[src/rtl/instr_reg_sched_if.sv]
// rtl/instr_reg_sched_if.sv - instruction field types and the scheduler's bundled port interface
package instr_reg_sched_pkg;
    typedef enum logic [3:0] {NOP, ADD, SUB, AND, OR, XOR, SHL, SHR} opcode_t;
    typedef logic [15:0] operand_t;
    typedef logic [4:0]  address_t;
    typedef struct packed {
        opcode_t  opc;
        operand_t op_a;
        operand_t op_b;
    } instruction_t;
endpackage

interface instr_reg_sched_if;
    import instr_reg_sched_pkg::*;

    logic         req0_valid;
    logic         req0_ready;
    opcode_t      req0_opcode;
    operand_t     req0_op_a;
    operand_t     req0_op_b;
    logic         req1_valid;
    logic         req1_ready;
    opcode_t      req1_opcode;
    operand_t     req1_op_a;
    operand_t     req1_op_b;
    logic         load_en;
    address_t     write_pointer;
    address_t     read_pointer;
    opcode_t      opcode;
    operand_t     operand_a;
    operand_t     operand_b;
    instruction_t instruction_word;
    logic         out_valid;
    logic         out_ready;
    instruction_t out_word;
    logic [5:0]   count;
    logic         full;
    logic         empty;

    // scheduler side
    modport slave (
        input  req0_valid, req0_opcode, req0_op_a, req0_op_b,
        input  req1_valid, req1_opcode, req1_op_a, req1_op_b,
        input  instruction_word, out_ready,
        output req0_ready, req1_ready, load_en, write_pointer, read_pointer,
        output opcode, operand_a, operand_b, out_valid, out_word, count, full, empty
    );

    // requesters, register file and consumer side
    modport master (
        output req0_valid, req0_opcode, req0_op_a, req0_op_b,
        output req1_valid, req1_opcode, req1_op_a, req1_op_b,
        output instruction_word, out_ready,
        input  req0_ready, req1_ready, load_en, write_pointer, read_pointer,
        input  opcode, operand_a, operand_b, out_valid, out_word, count, full, empty
    );
endinterface

[src/rtl/instr_reg_sched.sv]
// rtl/instr_reg_sched.sv - two-requester circular-queue scheduler over an external instruction register
// Define IR_SCHED_RR_EN for round-robin arbitration; default is fixed priority to req0.
module instr_reg_sched
    import instr_reg_sched_pkg::*;
#(
    parameter int DEPTH = 32
) (
    input  logic               clk,
    input  logic               reset_n,
    instr_reg_sched_if.slave   bus
);

    typedef enum logic {PRI_REQ0, PRI_REQ1} pri_e;

    localparam logic [6:0] DEPTH_W = 7'(DEPTH);
    localparam address_t   LAST    = address_t'(DEPTH - 1);

    pri_e       pri_q, pri_d;
    address_t   tail_q, head_q, wp_q;
    logic [5:0] count_q;
    logic       load_q;
    opcode_t    opc_q;
    operand_t   a_q, b_q;
    logic       space, grant0, grant1, accept, pop;

    function automatic address_t ptr_inc(input address_t p);
        if (p == LAST) return '0;
        return p + 5'd1;
    endfunction

    // the uncommitted write already owns a slot, so it counts against capacity
    assign space  = ({1'b0, count_q} + {6'd0, load_q}) < DEPTH_W;
    assign pop    = (count_q != 6'd0) && bus.out_ready;
    assign accept = grant0 || grant1;

    always_comb begin
        pri_d  = pri_q;
        grant0 = 1'b0;
        grant1 = 1'b0;
        if (reset_n && space) begin
`ifdef IR_SCHED_RR_EN
            if (bus.req0_valid && bus.req1_valid) begin
                grant0 = (pri_q == PRI_REQ0);
                grant1 = (pri_q == PRI_REQ1);
            end else begin
                grant0 = bus.req0_valid;
                grant1 = bus.req1_valid;
            end
            if (grant0) pri_d = PRI_REQ1;
            else if (grant1) pri_d = PRI_REQ0;
`else
            grant0 = bus.req0_valid;
            grant1 = bus.req1_valid && !bus.req0_valid;
`endif
        end
    end

    always_ff @(posedge clk or negedge reset_n) begin
        if (!reset_n) begin
            pri_q   <= PRI_REQ0;
            tail_q  <= '0;
            head_q  <= '0;
            wp_q    <= '0;
            count_q <= '0;
            load_q  <= 1'b0;
            opc_q   <= NOP;
            a_q     <= '0;
            b_q     <= '0;
        end else begin
            pri_q  <= pri_d;
            load_q <= accept;
            if (accept) begin
                wp_q   <= tail_q;
                tail_q <= ptr_inc(tail_q);
                opc_q  <= grant0 ? bus.req0_opcode : bus.req1_opcode;
                a_q    <= grant0 ? bus.req0_op_a   : bus.req1_op_a;
                b_q    <= grant0 ? bus.req0_op_b   : bus.req1_op_b;
            end
            if (pop) head_q <= ptr_inc(head_q);
            case ({load_q, pop})
                2'b10:   count_q <= count_q + 6'd1;
                2'b01:   count_q <= count_q - 6'd1;
                default: count_q <= count_q;
            endcase
        end
    end

    assign bus.req0_ready    = grant0;
    assign bus.req1_ready    = grant1;
    assign bus.load_en       = load_q;
    assign bus.write_pointer = wp_q;
    assign bus.read_pointer  = head_q;
    assign bus.opcode        = opc_q;
    assign bus.operand_a     = a_q;
    assign bus.operand_b     = b_q;
    assign bus.out_valid     = (count_q != 6'd0);
    assign bus.out_word      = bus.instruction_word;
    assign bus.count         = count_q;
    assign bus.full          = (count_q == DEPTH_W[5:0]);
    assign bus.empty         = (count_q == 6'd0);

endmodule
[src/flat_wrapper.sv]
// flat-port wrapper written by rule: the top's interface ports become plain ports
module instr_reg_sched_flat import instr_reg_sched_pkg::*;
#(
    parameter int DEPTH = 32
)
  (clk, reset_n, bus_req0_valid, bus_req0_opcode, bus_req0_op_a, bus_req0_op_b, bus_req1_valid, bus_req1_opcode, bus_req1_op_a, bus_req1_op_b, bus_instruction_word, bus_out_ready, bus_req0_ready, bus_req1_ready, bus_load_en, bus_write_pointer, bus_read_pointer, bus_opcode, bus_operand_a, bus_operand_b, bus_out_valid, bus_out_word, bus_count, bus_full, bus_empty);
  instr_reg_sched_if bus_i ();
  input  logic clk;
  input  logic reset_n;
  input wire logic [$bits(bus_i.req0_valid)-1:0] bus_req0_valid;
  input wire logic [$bits(bus_i.req0_opcode)-1:0] bus_req0_opcode;
  input wire logic [$bits(bus_i.req0_op_a)-1:0] bus_req0_op_a;
  input wire logic [$bits(bus_i.req0_op_b)-1:0] bus_req0_op_b;
  input wire logic [$bits(bus_i.req1_valid)-1:0] bus_req1_valid;
  input wire logic [$bits(bus_i.req1_opcode)-1:0] bus_req1_opcode;
  input wire logic [$bits(bus_i.req1_op_a)-1:0] bus_req1_op_a;
  input wire logic [$bits(bus_i.req1_op_b)-1:0] bus_req1_op_b;
  input wire logic [$bits(bus_i.instruction_word)-1:0] bus_instruction_word;
  input wire logic [$bits(bus_i.out_ready)-1:0] bus_out_ready;
  output wire logic [$bits(bus_i.req0_ready)-1:0] bus_req0_ready;
  output wire logic [$bits(bus_i.req1_ready)-1:0] bus_req1_ready;
  output wire logic [$bits(bus_i.load_en)-1:0] bus_load_en;
  output wire logic [$bits(bus_i.write_pointer)-1:0] bus_write_pointer;
  output wire logic [$bits(bus_i.read_pointer)-1:0] bus_read_pointer;
  output wire logic [$bits(bus_i.opcode)-1:0] bus_opcode;
  output wire logic [$bits(bus_i.operand_a)-1:0] bus_operand_a;
  output wire logic [$bits(bus_i.operand_b)-1:0] bus_operand_b;
  output wire logic [$bits(bus_i.out_valid)-1:0] bus_out_valid;
  output wire logic [$bits(bus_i.out_word)-1:0] bus_out_word;
  output wire logic [$bits(bus_i.count)-1:0] bus_count;
  output wire logic [$bits(bus_i.full)-1:0] bus_full;
  output wire logic [$bits(bus_i.empty)-1:0] bus_empty;
  assign bus_i.req0_valid = bus_req0_valid;
  assign bus_i.req0_opcode = bus_req0_opcode;
  assign bus_i.req0_op_a = bus_req0_op_a;
  assign bus_i.req0_op_b = bus_req0_op_b;
  assign bus_i.req1_valid = bus_req1_valid;
  assign bus_i.req1_opcode = bus_req1_opcode;
  assign bus_i.req1_op_a = bus_req1_op_a;
  assign bus_i.req1_op_b = bus_req1_op_b;
  assign bus_i.instruction_word = bus_instruction_word;
  assign bus_i.out_ready = bus_out_ready;
  assign bus_req0_ready = bus_i.req0_ready;
  assign bus_req1_ready = bus_i.req1_ready;
  assign bus_load_en = bus_i.load_en;
  assign bus_write_pointer = bus_i.write_pointer;
  assign bus_read_pointer = bus_i.read_pointer;
  assign bus_opcode = bus_i.opcode;
  assign bus_operand_a = bus_i.operand_a;
  assign bus_operand_b = bus_i.operand_b;
  assign bus_out_valid = bus_i.out_valid;
  assign bus_out_word = bus_i.out_word;
  assign bus_count = bus_i.count;
  assign bus_full = bus_i.full;
  assign bus_empty = bus_i.empty;
  instr_reg_sched #(.DEPTH(DEPTH)) u_core (.clk(clk), .reset_n(reset_n), .bus(bus_i));
endmodule
[config.mk]
export PLATFORM = ihp-sg13g2
export DESIGN_NAME = instr_reg_sched_flat
export DESIGN_NICKNAME = d
export VERILOG_FILES = /design/src/rtl/instr_reg_sched_if.sv /design/src/rtl/instr_reg_sched.sv /design/src/flat_wrapper.sv
export SDC_FILE = /design/constraint.sdc
export NUM_CORES = 1
export LEC_CHECK = 0
export ABC_AREA = 1
export BUFFER_PORTS_ARGS = -buffer_cell sg13g2_buf_2
export CAP_MARGIN = 30
export CORE_UTILIZATION = 45
export CTS_BUF_LIST = sg13g2_buf_4
export DETAILED_ROUTE_END_ITERATION = 12
export PLACE_DENSITY = 0.82
export REMOVE_ABC_BUFFERS = 1
export SLEW_MARGIN = 15
export SYNTH_ARGS = -nofsm -noshare
export SYNTH_HDL_FRONTEND = slang
export SYNTH_SLANG_ARGS = --single-unit
[constraint.sdc]
create_clock -name clk -period 4.11 [get_ports clk]
set_clock_uncertainty 0.15 [all_clocks]
set_input_delay 0.822 -clock clk [delete_from_list [all_inputs] [get_ports clk]]
set_output_delay 0.822 -clock clk [all_outputs]
set_load 0.02 [all_outputs]
==> results of run 1 <==
registers in the layout, indices dropped and copies added (netlist names):
signal and flops:
u_core.bus.count 6, u_core.bus.load_en 1, u_core.bus.opcode 4, u_core.bus.operand_a 16, u_core.bus.operand_b 16, u_core.bus.read_pointer 5
u_core.bus.write_pointer 5, u_core.tail_q 5
power groups by stage:
stage / logic [mW] / registers, mW / clock network [mW]
2_1_floorplan: 0.326 / 1.38 / 0
3_3_place_gp: 0.731 / 1.26 / 0
3_5_place_dp: 0.753 / 1.27 / 0
4_1_cts: 0.755 / 1.26 / 0.302
5_1_grt: 0.822 / 1.28 / 0.328
6_report: 0.746 / 1.26 / 0.292
metal layers:
metal	routed length, microns	share of wire (%)	vias up
Metal1	-	-	1482
Metal2	6880	52	1212
Metal3	5850	44	69
Metal4	244	1.8	12
Metal5	349	2.6	-
placed cells by master (no fill, tap or decap), types with 2 or more instances in the layout:
master,synthesis,layout
nor2b_1,4,4
dfrbpq_1,58,58
inv_1,50,56
a21oi_1,40,40
nand2_1,18,18
xor2_1,5,5
buf_1,50,32
o21ai_1,39,39
nor2_1,80,80
nand2b_1,2,2
nand3_1,10,10
xnor2_1,11,11
mux2_1,3,3
buf_4,0,17
buf_2,2,134
nand2_2,3,3
area by class of cell:
class	instances	area, sq um	share of cell area, %
clock buffer	17	247	3.62
clock inverter	6	32.7	0.479
sequential	58	2840	41.7
timing repair buffer	166	1450	21.2
multi-input combinational	221	1970	28.9
inverter	51	279	4.10
logic make-up (layout without fill, tap and decap cells):
| group | Yosys count | count (layout) | share of synthesized area, % |
|---|---|---|---|
| AOI/OAI and AO/OA | 80 | 80 | 13.3 |
| xor gates and xnor gates | 16 | 16 | 4.23 |
| buffers and inverters | 104 | 240 | 12.5 |
| DFF | 58 | 58 | 51.7 |
| muxes | 3 | 3 | 0.991 |
| and+or+nand+nor | 122 | 122 | 17.3 |
worst paths after layout:
path,start,endpoint,slack [ns],cells after the start
min,u_core.bus.read_pointer[4],u_core.bus.read_pointer[4],0.14,1
max reg2reg,u_core.bus.count[2],u_core.bus.operand_b[7],2.08,13
max in group asynchronous,reset_n,u_core.bus.operand_a[10],2.49,4
min in group asynchronous,reset_n,u_core.bus.opcode[2],0.62,1
min reg2reg,u_core.bus.read_pointer[4],u_core.bus.read_pointer[4],0.14,1
max,reset_n,bus_req0_ready,1.80,4
worst max-delay path, delay by kind of cell:
kind	cells	cell delay [ns]
buf+inv	2	0.24
simple gates	2	0.28
==> flow_summary.ini, run 1 <==
[power]
p_int_mw = 1.60
p_sw_share_pct = 30.3
vdd_drop_max_uv = 4010
p_sw_uw = 694
clockPowerShare_pct = 12.7
power_frac_seq_pct = 54.8
power.density_nw_per_um2 = 337
power_frac_comb_pct = 32.5
p_leak_nw = 335
finalPower_mw = 2.29

[floorplan]
fp.dieH_microns = 145
die-area_sq_um = 21200
die_width_microns = 145
tapCellCount = 0
io_pins = 207
core.rowCount = 28
core-area_sq_um = 11600
initial_core_util_pct = 47.2

[run]
maxCapViolCount = 0

[global_routing]
grt-busiest-layer = Metal2
grt_pass1_wl_mm = 20.0
grt.metal2_usage_pct = 20.8
grt_use_metal3_pct = 13.6
grt_max_degree = 17
grt_pass1_vias = 2894
grt_remaining_overflow = 0
grt_antenna_before_repair = 0
grt.total_usage_pct = 8.67
grt_use_metal4_pct = 0.283

[synthesis]
synth.top_cells.by_area = dfrbpq_1 52%, nor2_1 11%, a21oi_1 6.6%, buf_1 6.6%, o21ai_1 6.4%
syn-instance-count = 383
ys_seq_area_share_pct = 51.7
synth_area_sq_um = 5490
synth_ff_type = dfrbpq_1
yosysWarnings = 1
synth_top_cell_area_share_pct = 51.7
ys_ff_latch = 58
postSynthAreaPerCell_sq_um = 14.3
synth.most_common_cell = nor2_1
synth_cell_types = 23
yosys.area.top_type = dfrbpq_1
synth_commonest_cells = 80 x nor2_1, 58 x dfrbpq_1, 50 x buf_1, 50 x inv_1, 40 x a21oi_1

[route]
viasPerCell = 5.35
drt.antenna.violating_nets = 0
vias = 2775
drt_iter0_drc = 173
drc = 0
first_pass_iters = 5
wl_per_cell_microns = 25.7
routed_wl_mm = 13.3

[clock_network]
cts_setup_buffers = 0
clk_pin_slew_worst_paths_ns = 0.04
cts_tree = built
htree_levels = 4
insertion_delay_ns = 0.28
clock_path_buffers = 2
cts.repair.resized = 0
cts_buffers = 17
cts_hold_buf = 0
root_buffer = buf_4
cts_sinks = 58

[timing]
hold-worst-slack_ns = 0.141
setup_violations = 0
tightestPinTransition_ns = 0.349
fmax_mhz = 432
period_share_pct = 56.3
hold_viol_final = 0
fanout_violations = 1
rsz0062_at_grt = false
fin_crit_ns = 2.31
slew_viol_final = 0
setup_ws_ns = 1.80
slew_headroom_pct = 86.1
fin_setup_tns_ns = 0

[worst_setup_path]
path_max_fanout = 7
startpoint_type = input port
crit_slowest_cell = nand3_1
worst_ep_required_time_ns = 3.14
critPathMostFrequentCell = buf_2
crit_chain = buf_2 > nand3_1 > nor2_1 > buf_2
cp_data_arrival_time_ns = 1.34
end_kind = output port
path_class = input port to output port
max_stage_delay_ns = 0.15

[layout]
drive_above_1_share_pct = 30.3
fin_area_sq_um = 6810
syn2layout_area_growth_pct = 24.1
antenna_cells = 0
fill_cells = 664
final_util_pct = 58.6
fin_nets = 628
final_cells = 519

[place]
portBuffers = 134
post_dp_cell_area_sq_um = 6540
dp_slack_ns = 1.67
dpl.hpwl_mm = 11.0
place_congestion = 0.550
dp_cells = 496

[run_status]
violations = max-fanout violations
status = finished, violations left

[worst_hold_path]
hold_class = flip-flop to flip-flop
No activity file was read; power rests on OpenSTA's default activity.
==> run 2, diff against run 1 <==
- clock period: 4.11 -> 2.2 ns (I/O delays scaled with it)
==> run 2 against run 1 <==
  * The run still ends with max-fanout violations unresolved
  * Sequential cell count unchanged
  * Final cell count increased by 1.2%
  * Power increased by 88%
  * Via count increased by 0.79%
  * Final area increased by 0.75%
  * Worst setup slack got worse by 1.4 ns
  * Clock power increased by 86%
  * Register-to-register slack got worse by 1.7 ns
  * Sequential share of layout area decreased by 0.31 points
  * First-iteration DRC count decreased by 25%
==> flow_summary.ini, run 2 (synthesis results as in run 1) <==
[run_status]
status = finished, violations left
violations = max-fanout violations

[worst_setup_path]
path_max_fanout = 8
worst_ep_required_time_ns = 2.21
cp_data_arrival_time_ns = 1.82
startpoint_type = flip-flop
path_class = flip-flop to flip-flop
end_kind = flip-flop

[layout]
fin_nets = 634
final_common_cell = buf_2
final_util_pct = 59.0
layout_common_cells = 134 x buf_2, 80 x nor2_1, 58 x dfrbpq_1
drive_above_1_share_pct = 30.1
antenna_cells = 0
syn2layout_area_growth_pct = 25.0

[power]
power_frac_comb_pct = 32.9
clockPowerShare_pct = 12.6
power_frac_seq_pct = 54.5
finalPower_mw = 4.30
vdd_drop_max_uv = 8350
power.density_nw_per_um2 = 626
p_sw_share_pct = 30.3
p_sw_mw = 1.31
p_int_mw = 3.00
p_leak_nw = 334

[route]
drc = 0
drt_iter0_drc = 129
viasPerCell = 5.33
first_pass_iters = 4
routed_wl_mm = 13.5
vias = 2797
wl_per_cell_microns = 25.8
drt.antenna.violating_nets = 0

[clock_network]
clock_path_buffers = 2
clk_pin_slew_worst_paths_ns = 0.04
root_buffer = buf_4
cts_setup_buffers = 0
cts_hold_buf = 0
htree_levels = 4
cts_sinks = 58
insertion_delay_ns = 0.28
cts_tree = built
cts.repair.resized = 0
cts_buffers = 17

[timing]
period_share_pct = 82.2
hold_viol_final = 0
rsz0062_at_grt = false
slew_headroom_pct = 85.8
setup_violations = 0
fin_crit_ns = 1.81
slew_viol_final = 0
fmax_mhz = 553
tightestPinTransition_ns = 0.357
fanout_violations = 1

[floorplan]
die_width_microns = 145
io_pins = 207
die-area_sq_um = 21200
initial_core_util_pct = 47.2
core.rowCount = 28
tapCellCount = 0
core-area_sq_um = 11600
fp.dieH_microns = 145

[global_routing]
grt.total_usage_pct = 8.79
grt_pass1_wl_mm = 20.2
grt_max_degree = 17
grt_pass1_vias = 2978
grt_remaining_overflow = 0
grt_antenna_before_repair = 0

[place]
place_congestion = 0.544
portBuffers = 134
dpl.hpwl_mm = 11.3

[worst_hold_path]
hold_class = flip-flop to flip-flop

[run]
maxCapViolCount = 0
-- run 2: cell count changes in the layout (fill, tap and decap cells not counted), sizes merged --
| cell | delta |
|---|---|
| buf | +6 |
-- run 2: critical path, cell delays in order (launching register included) --
cell      delay, ns
dfrbpq_1       0.28
nor2_1         0.10
nand3_1        0.09
nand3_1        0.32
inv_1          0.18
nand2_1        0.11
nand2_2        0.08
nand3_1        0.13
nand2_1        0.06
nand2_1        0.05
nand2_1        0.04
nand2_1        0.05
nand2_1        0.03
-- run 2: power groups by stage --
stage / sequential [mW] / clock (mW) / combinational [mW]
3_3_place_gp: 2.35 / 0 / 1.38
2_1_floorplan: 2.58 / 0 / 0.609
6_report: 2.34 / 0.542 / 1.42
4_1_cts: 2.35 / 0.554 / 1.43
3_5_place_dp: 2.36 / 0 / 1.42
5_1_grt: 2.39 / 0.599 / 1.56
-- run 2: per-stage QoR --
stage | hold WS [ns] | TNS, ns | setup WS (ns) | instance area [sq um] | instances
detailed placement | 0.133 | 0 | 0.436 | 6590 | 502
global route | 0.157 | 0 | 0.228 | 6870 | 525
finish | 0.146 | 0 | 0.392 | 6870 | 525
global placement | 0.120 | 0 | 0.498 | 6590 | 502
floorplan | 0.116 | -26.48 | -0.908 | 5090 | 330
CTS | 0.144 | 0 | 0.417 | 6870 | 525
-- run 2: routing by layer --
layer | vias up | GRT usage, % | wire length, microns | share of wire [%]
Metal2 | 1232 | 21.4 | 6990 | 52
Metal3 | 67 | 13.7 | 5960 | 44
Metal1 | 1490 | - | - | -
Metal4 | 8 | 0.109 | 255 | 1.9
Metal5 | - | 0.784 | 342 | 2.5
-- run 2: final timing paths --
kind,start,to,slack [ns],depth (start not counted)
setup / recovery,u_core.bus.count[0],u_core.bus.count[5],0.39,12
hold / removal,u_core.bus.read_pointer[4],u_core.bus.read_pointer[4],0.15,1
setup reg to reg,u_core.bus.count[0],u_core.bus.count[5],0.39,12
min in group asynchronous,reset_n,u_core.bus.read_pointer[1],0.23,1
hold reg to reg,u_core.bus.read_pointer[4],u_core.bus.read_pointer[4],0.15,1
max in group asynchronous,reset_n,u_core.bus.operand_a[3],0.99,4
-- run 2: final cells by class --
type	instances	area (sq um)
clock buffer	17	247
clock inverter	6	32.7
fill	654	4770
inverter	51	279
multi-input combinational	221	1970
sequential	58	2840
timing repair buffer	172	1500
==> run 3, diff against run 2 <==
- clock period: 2.2 -> 1.7 ns (I/O delays scaled with it)
==> run 3 against run 2 <==
  * Combinational power rose by 31%
  * Clock-buffer cell count did not move
  * Critical path depth unchanged
  * Sequential power is 30% higher
  * Register-to-register slack worse by 0.31 ns
  * The run still ends with max-fanout violations unresolved
  * Non-clock buffer count is 4 higher
  * Clock power grew 28%
  * Power is 30% higher
  * Largest power group unchanged
  * Final area grew 1.3%
  * Highest routed layer unchanged
  * Final cell count rose by 0.76%
  * Critical endpoint unchanged
==> flow_summary.ini, run 3 (synthesis results as in run 1) <==
[place]
dpl.hpwl_mm = 11.2
dp_slack_ns = 0.0480
dp_cells = 502
portBuffers = 134
place_congestion = 0.561

[run_status]
status = finished, violations left
violations = max-fanout violations

[worst_setup_path]
cp.depth = 12
cp_data_arrival_time_ns = 1.63
startpoint_type = flip-flop
crit_chain = nor2_1 > nand3_1 > nand3_1 > buf_1 > xnor2_1 > nor2_1 > nand3_1 > nand2_1 > nand2_1 > nand2_1 > nand2_1 > nand2_1
max_stage_delay_ns = 0.28
end_kind = flip-flop
critPathMostFrequentCell = nand2_1
reg2reg_depth = 12
crit_slowest_cell = dfrbpq_1
crit_buf_inv = 1
path_class = flip-flop to flip-flop
path_max_fanout = 6
critPathTopFamily = simple AND/OR/NAND/NOR gates
worst_ep_required_time_ns = 1.71

[layout]
antenna_cells = 0
fin_nets = 638
drive_above_1_share_pct = 32.3
layout_common_cells = 142 x buf_2, 80 x nor2_1, 57 x dfrbpq_1
syn2layout_area_growth_pct = 26.7
final_cells = 529
final_common_cell = buf_2
fill_cells = 656

[floorplan]
initial_core_util_pct = 47.2
fp.dieH_microns = 145
io_pins = 207
tapCellCount = 0
die-area_sq_um = 21200
core.rowCount = 28
die_width_microns = 145
core-area_sq_um = 11600

[route]
wl_per_cell_microns = 25.5
drt.antenna.violating_nets = 0
drt_iter0_drc = 180
routed_wl_mm = 13.5
viasPerCell = 5.32
vias = 2815
first_pass_iters = 4
drc = 0

[power]
finalPower_mw = 5.60
vdd_drop_max_uv = 11200
p_leak_nw = 330
power.density_nw_per_um2 = 805

[worst_hold_path]
worstHoldPathCells = 3
hold_class = input port to flip-flop

[global_routing]
grt_pass1_vias = 2860
grt_remaining_overflow = 0
grt_pass1_wl_mm = 19.6
grt_max_degree = 17
grt_antenna_before_repair = 0
grt.total_usage_pct = 8.51

[timing]
slew_viol_final = 0
setup_violations = 0
slew_headroom_pct = 90.0
period_share_pct = 95.3
fanout_violations = 1
tightestPinTransition_ns = 0.250
hold_viol_final = 0
setup_ws_ns = 0.0793
fmax_mhz = 617
fin_crit_ns = 1.62

[clock_network]
cts_sinks = 58
clock_path_buffers = 2
root_buffer = buf_4
clk_pin_slew_worst_paths_ns = 0.04
cts_buffers = 17
cts_tree = built
cts_hold_buf = 0
htree_levels = 4
insertion_delay_ns = 0.28

[run]
maxCapViolCount = 0
run 3: cell types whose count changed in the layout (fill, tap and decap cells not counted), sizes merged:
cell	previous run	this run
buf	189	193
run 3: cell type report:
type                    instances  area [sq um]  share of cell area, %
clock buffers                  17           247                   3.55
inverters                      51           281                   4.04
multi-input cells             221          1980                   28.4
flip-flops and latches         58          2840                   40.9
repair buffers                176          1570                   22.6
clock inverters                 6          32.7                  0.469
run 3: worst reg2reg max path: cells and delay by family, from the launching register on:
kind | cells | stage delay, ns
buf+inv | 1 | 0.13
xor+xnor | 1 | 0.12
simple gates | 10 | 0.82
flops | 1 | 0.28
run 3: where the power goes:
part	total [mW]	internal, mW	switching (mW)
Clock	0.696	0.373	0.323
Sequential	3.04	2.74	0.299
Combinational	1.86	0.795	1.07
Total	5.60	3.91	1.69
run 3: final timing paths:
path,to,slack [ns],start
worst max-delay path,u_core.bus.count[5],0.08,u_core.bus.count[0]
worst min-delay path,u_core.bus.operand_a[2],0.09,bus_req1_op_a[2]
worst max register to register,u_core.bus.count[5],0.08,u_core.bus.count[0]
worst min register to register,u_core.bus.read_pointer[3],0.14,u_core.bus.read_pointer[3]
max in group asynchronous,u_core.bus.operand_b[1],0.38,reset_n
min in group asynchronous,u_core.bus.count[4],0.13,reset_n
run 3: metrics by stage:
stage / hold WS (ns) / instance area [sq um] / TNS (ns) / util [%]
2_1_floorplan: 0.116 / 5090 / -47.93 / -
3_3_place_gp: 0.121 / 6630 / 0 / 57.0
6_report: 0.0923 / 6960 / 0 / 59.8
3_5_place_dp: 0.131 / 6630 / 0 / 57.0
5_1_grt: 0.0634 / 6960 / -0.0436 / 59.8
4_1_cts: 0.0779 / 6910 / 0 / 59.4
run 3: per-layer routing:
layer / global-route usage (%) / up-vias / wire, microns
Metal1: - / 1500 / -
Metal2: 19.8 / 1241 / 6860
Metal3: 14.0 / 66 / 6050
Metal4: 0 / 8 / 239
Metal5: 0.784 / - / 342
run 3: what timing repair did:
action                                  in CTS  in global routing
endpoints found under the setup margin       0                 10
setup buffers                                0                  4
gates resized for setup                      0                  3
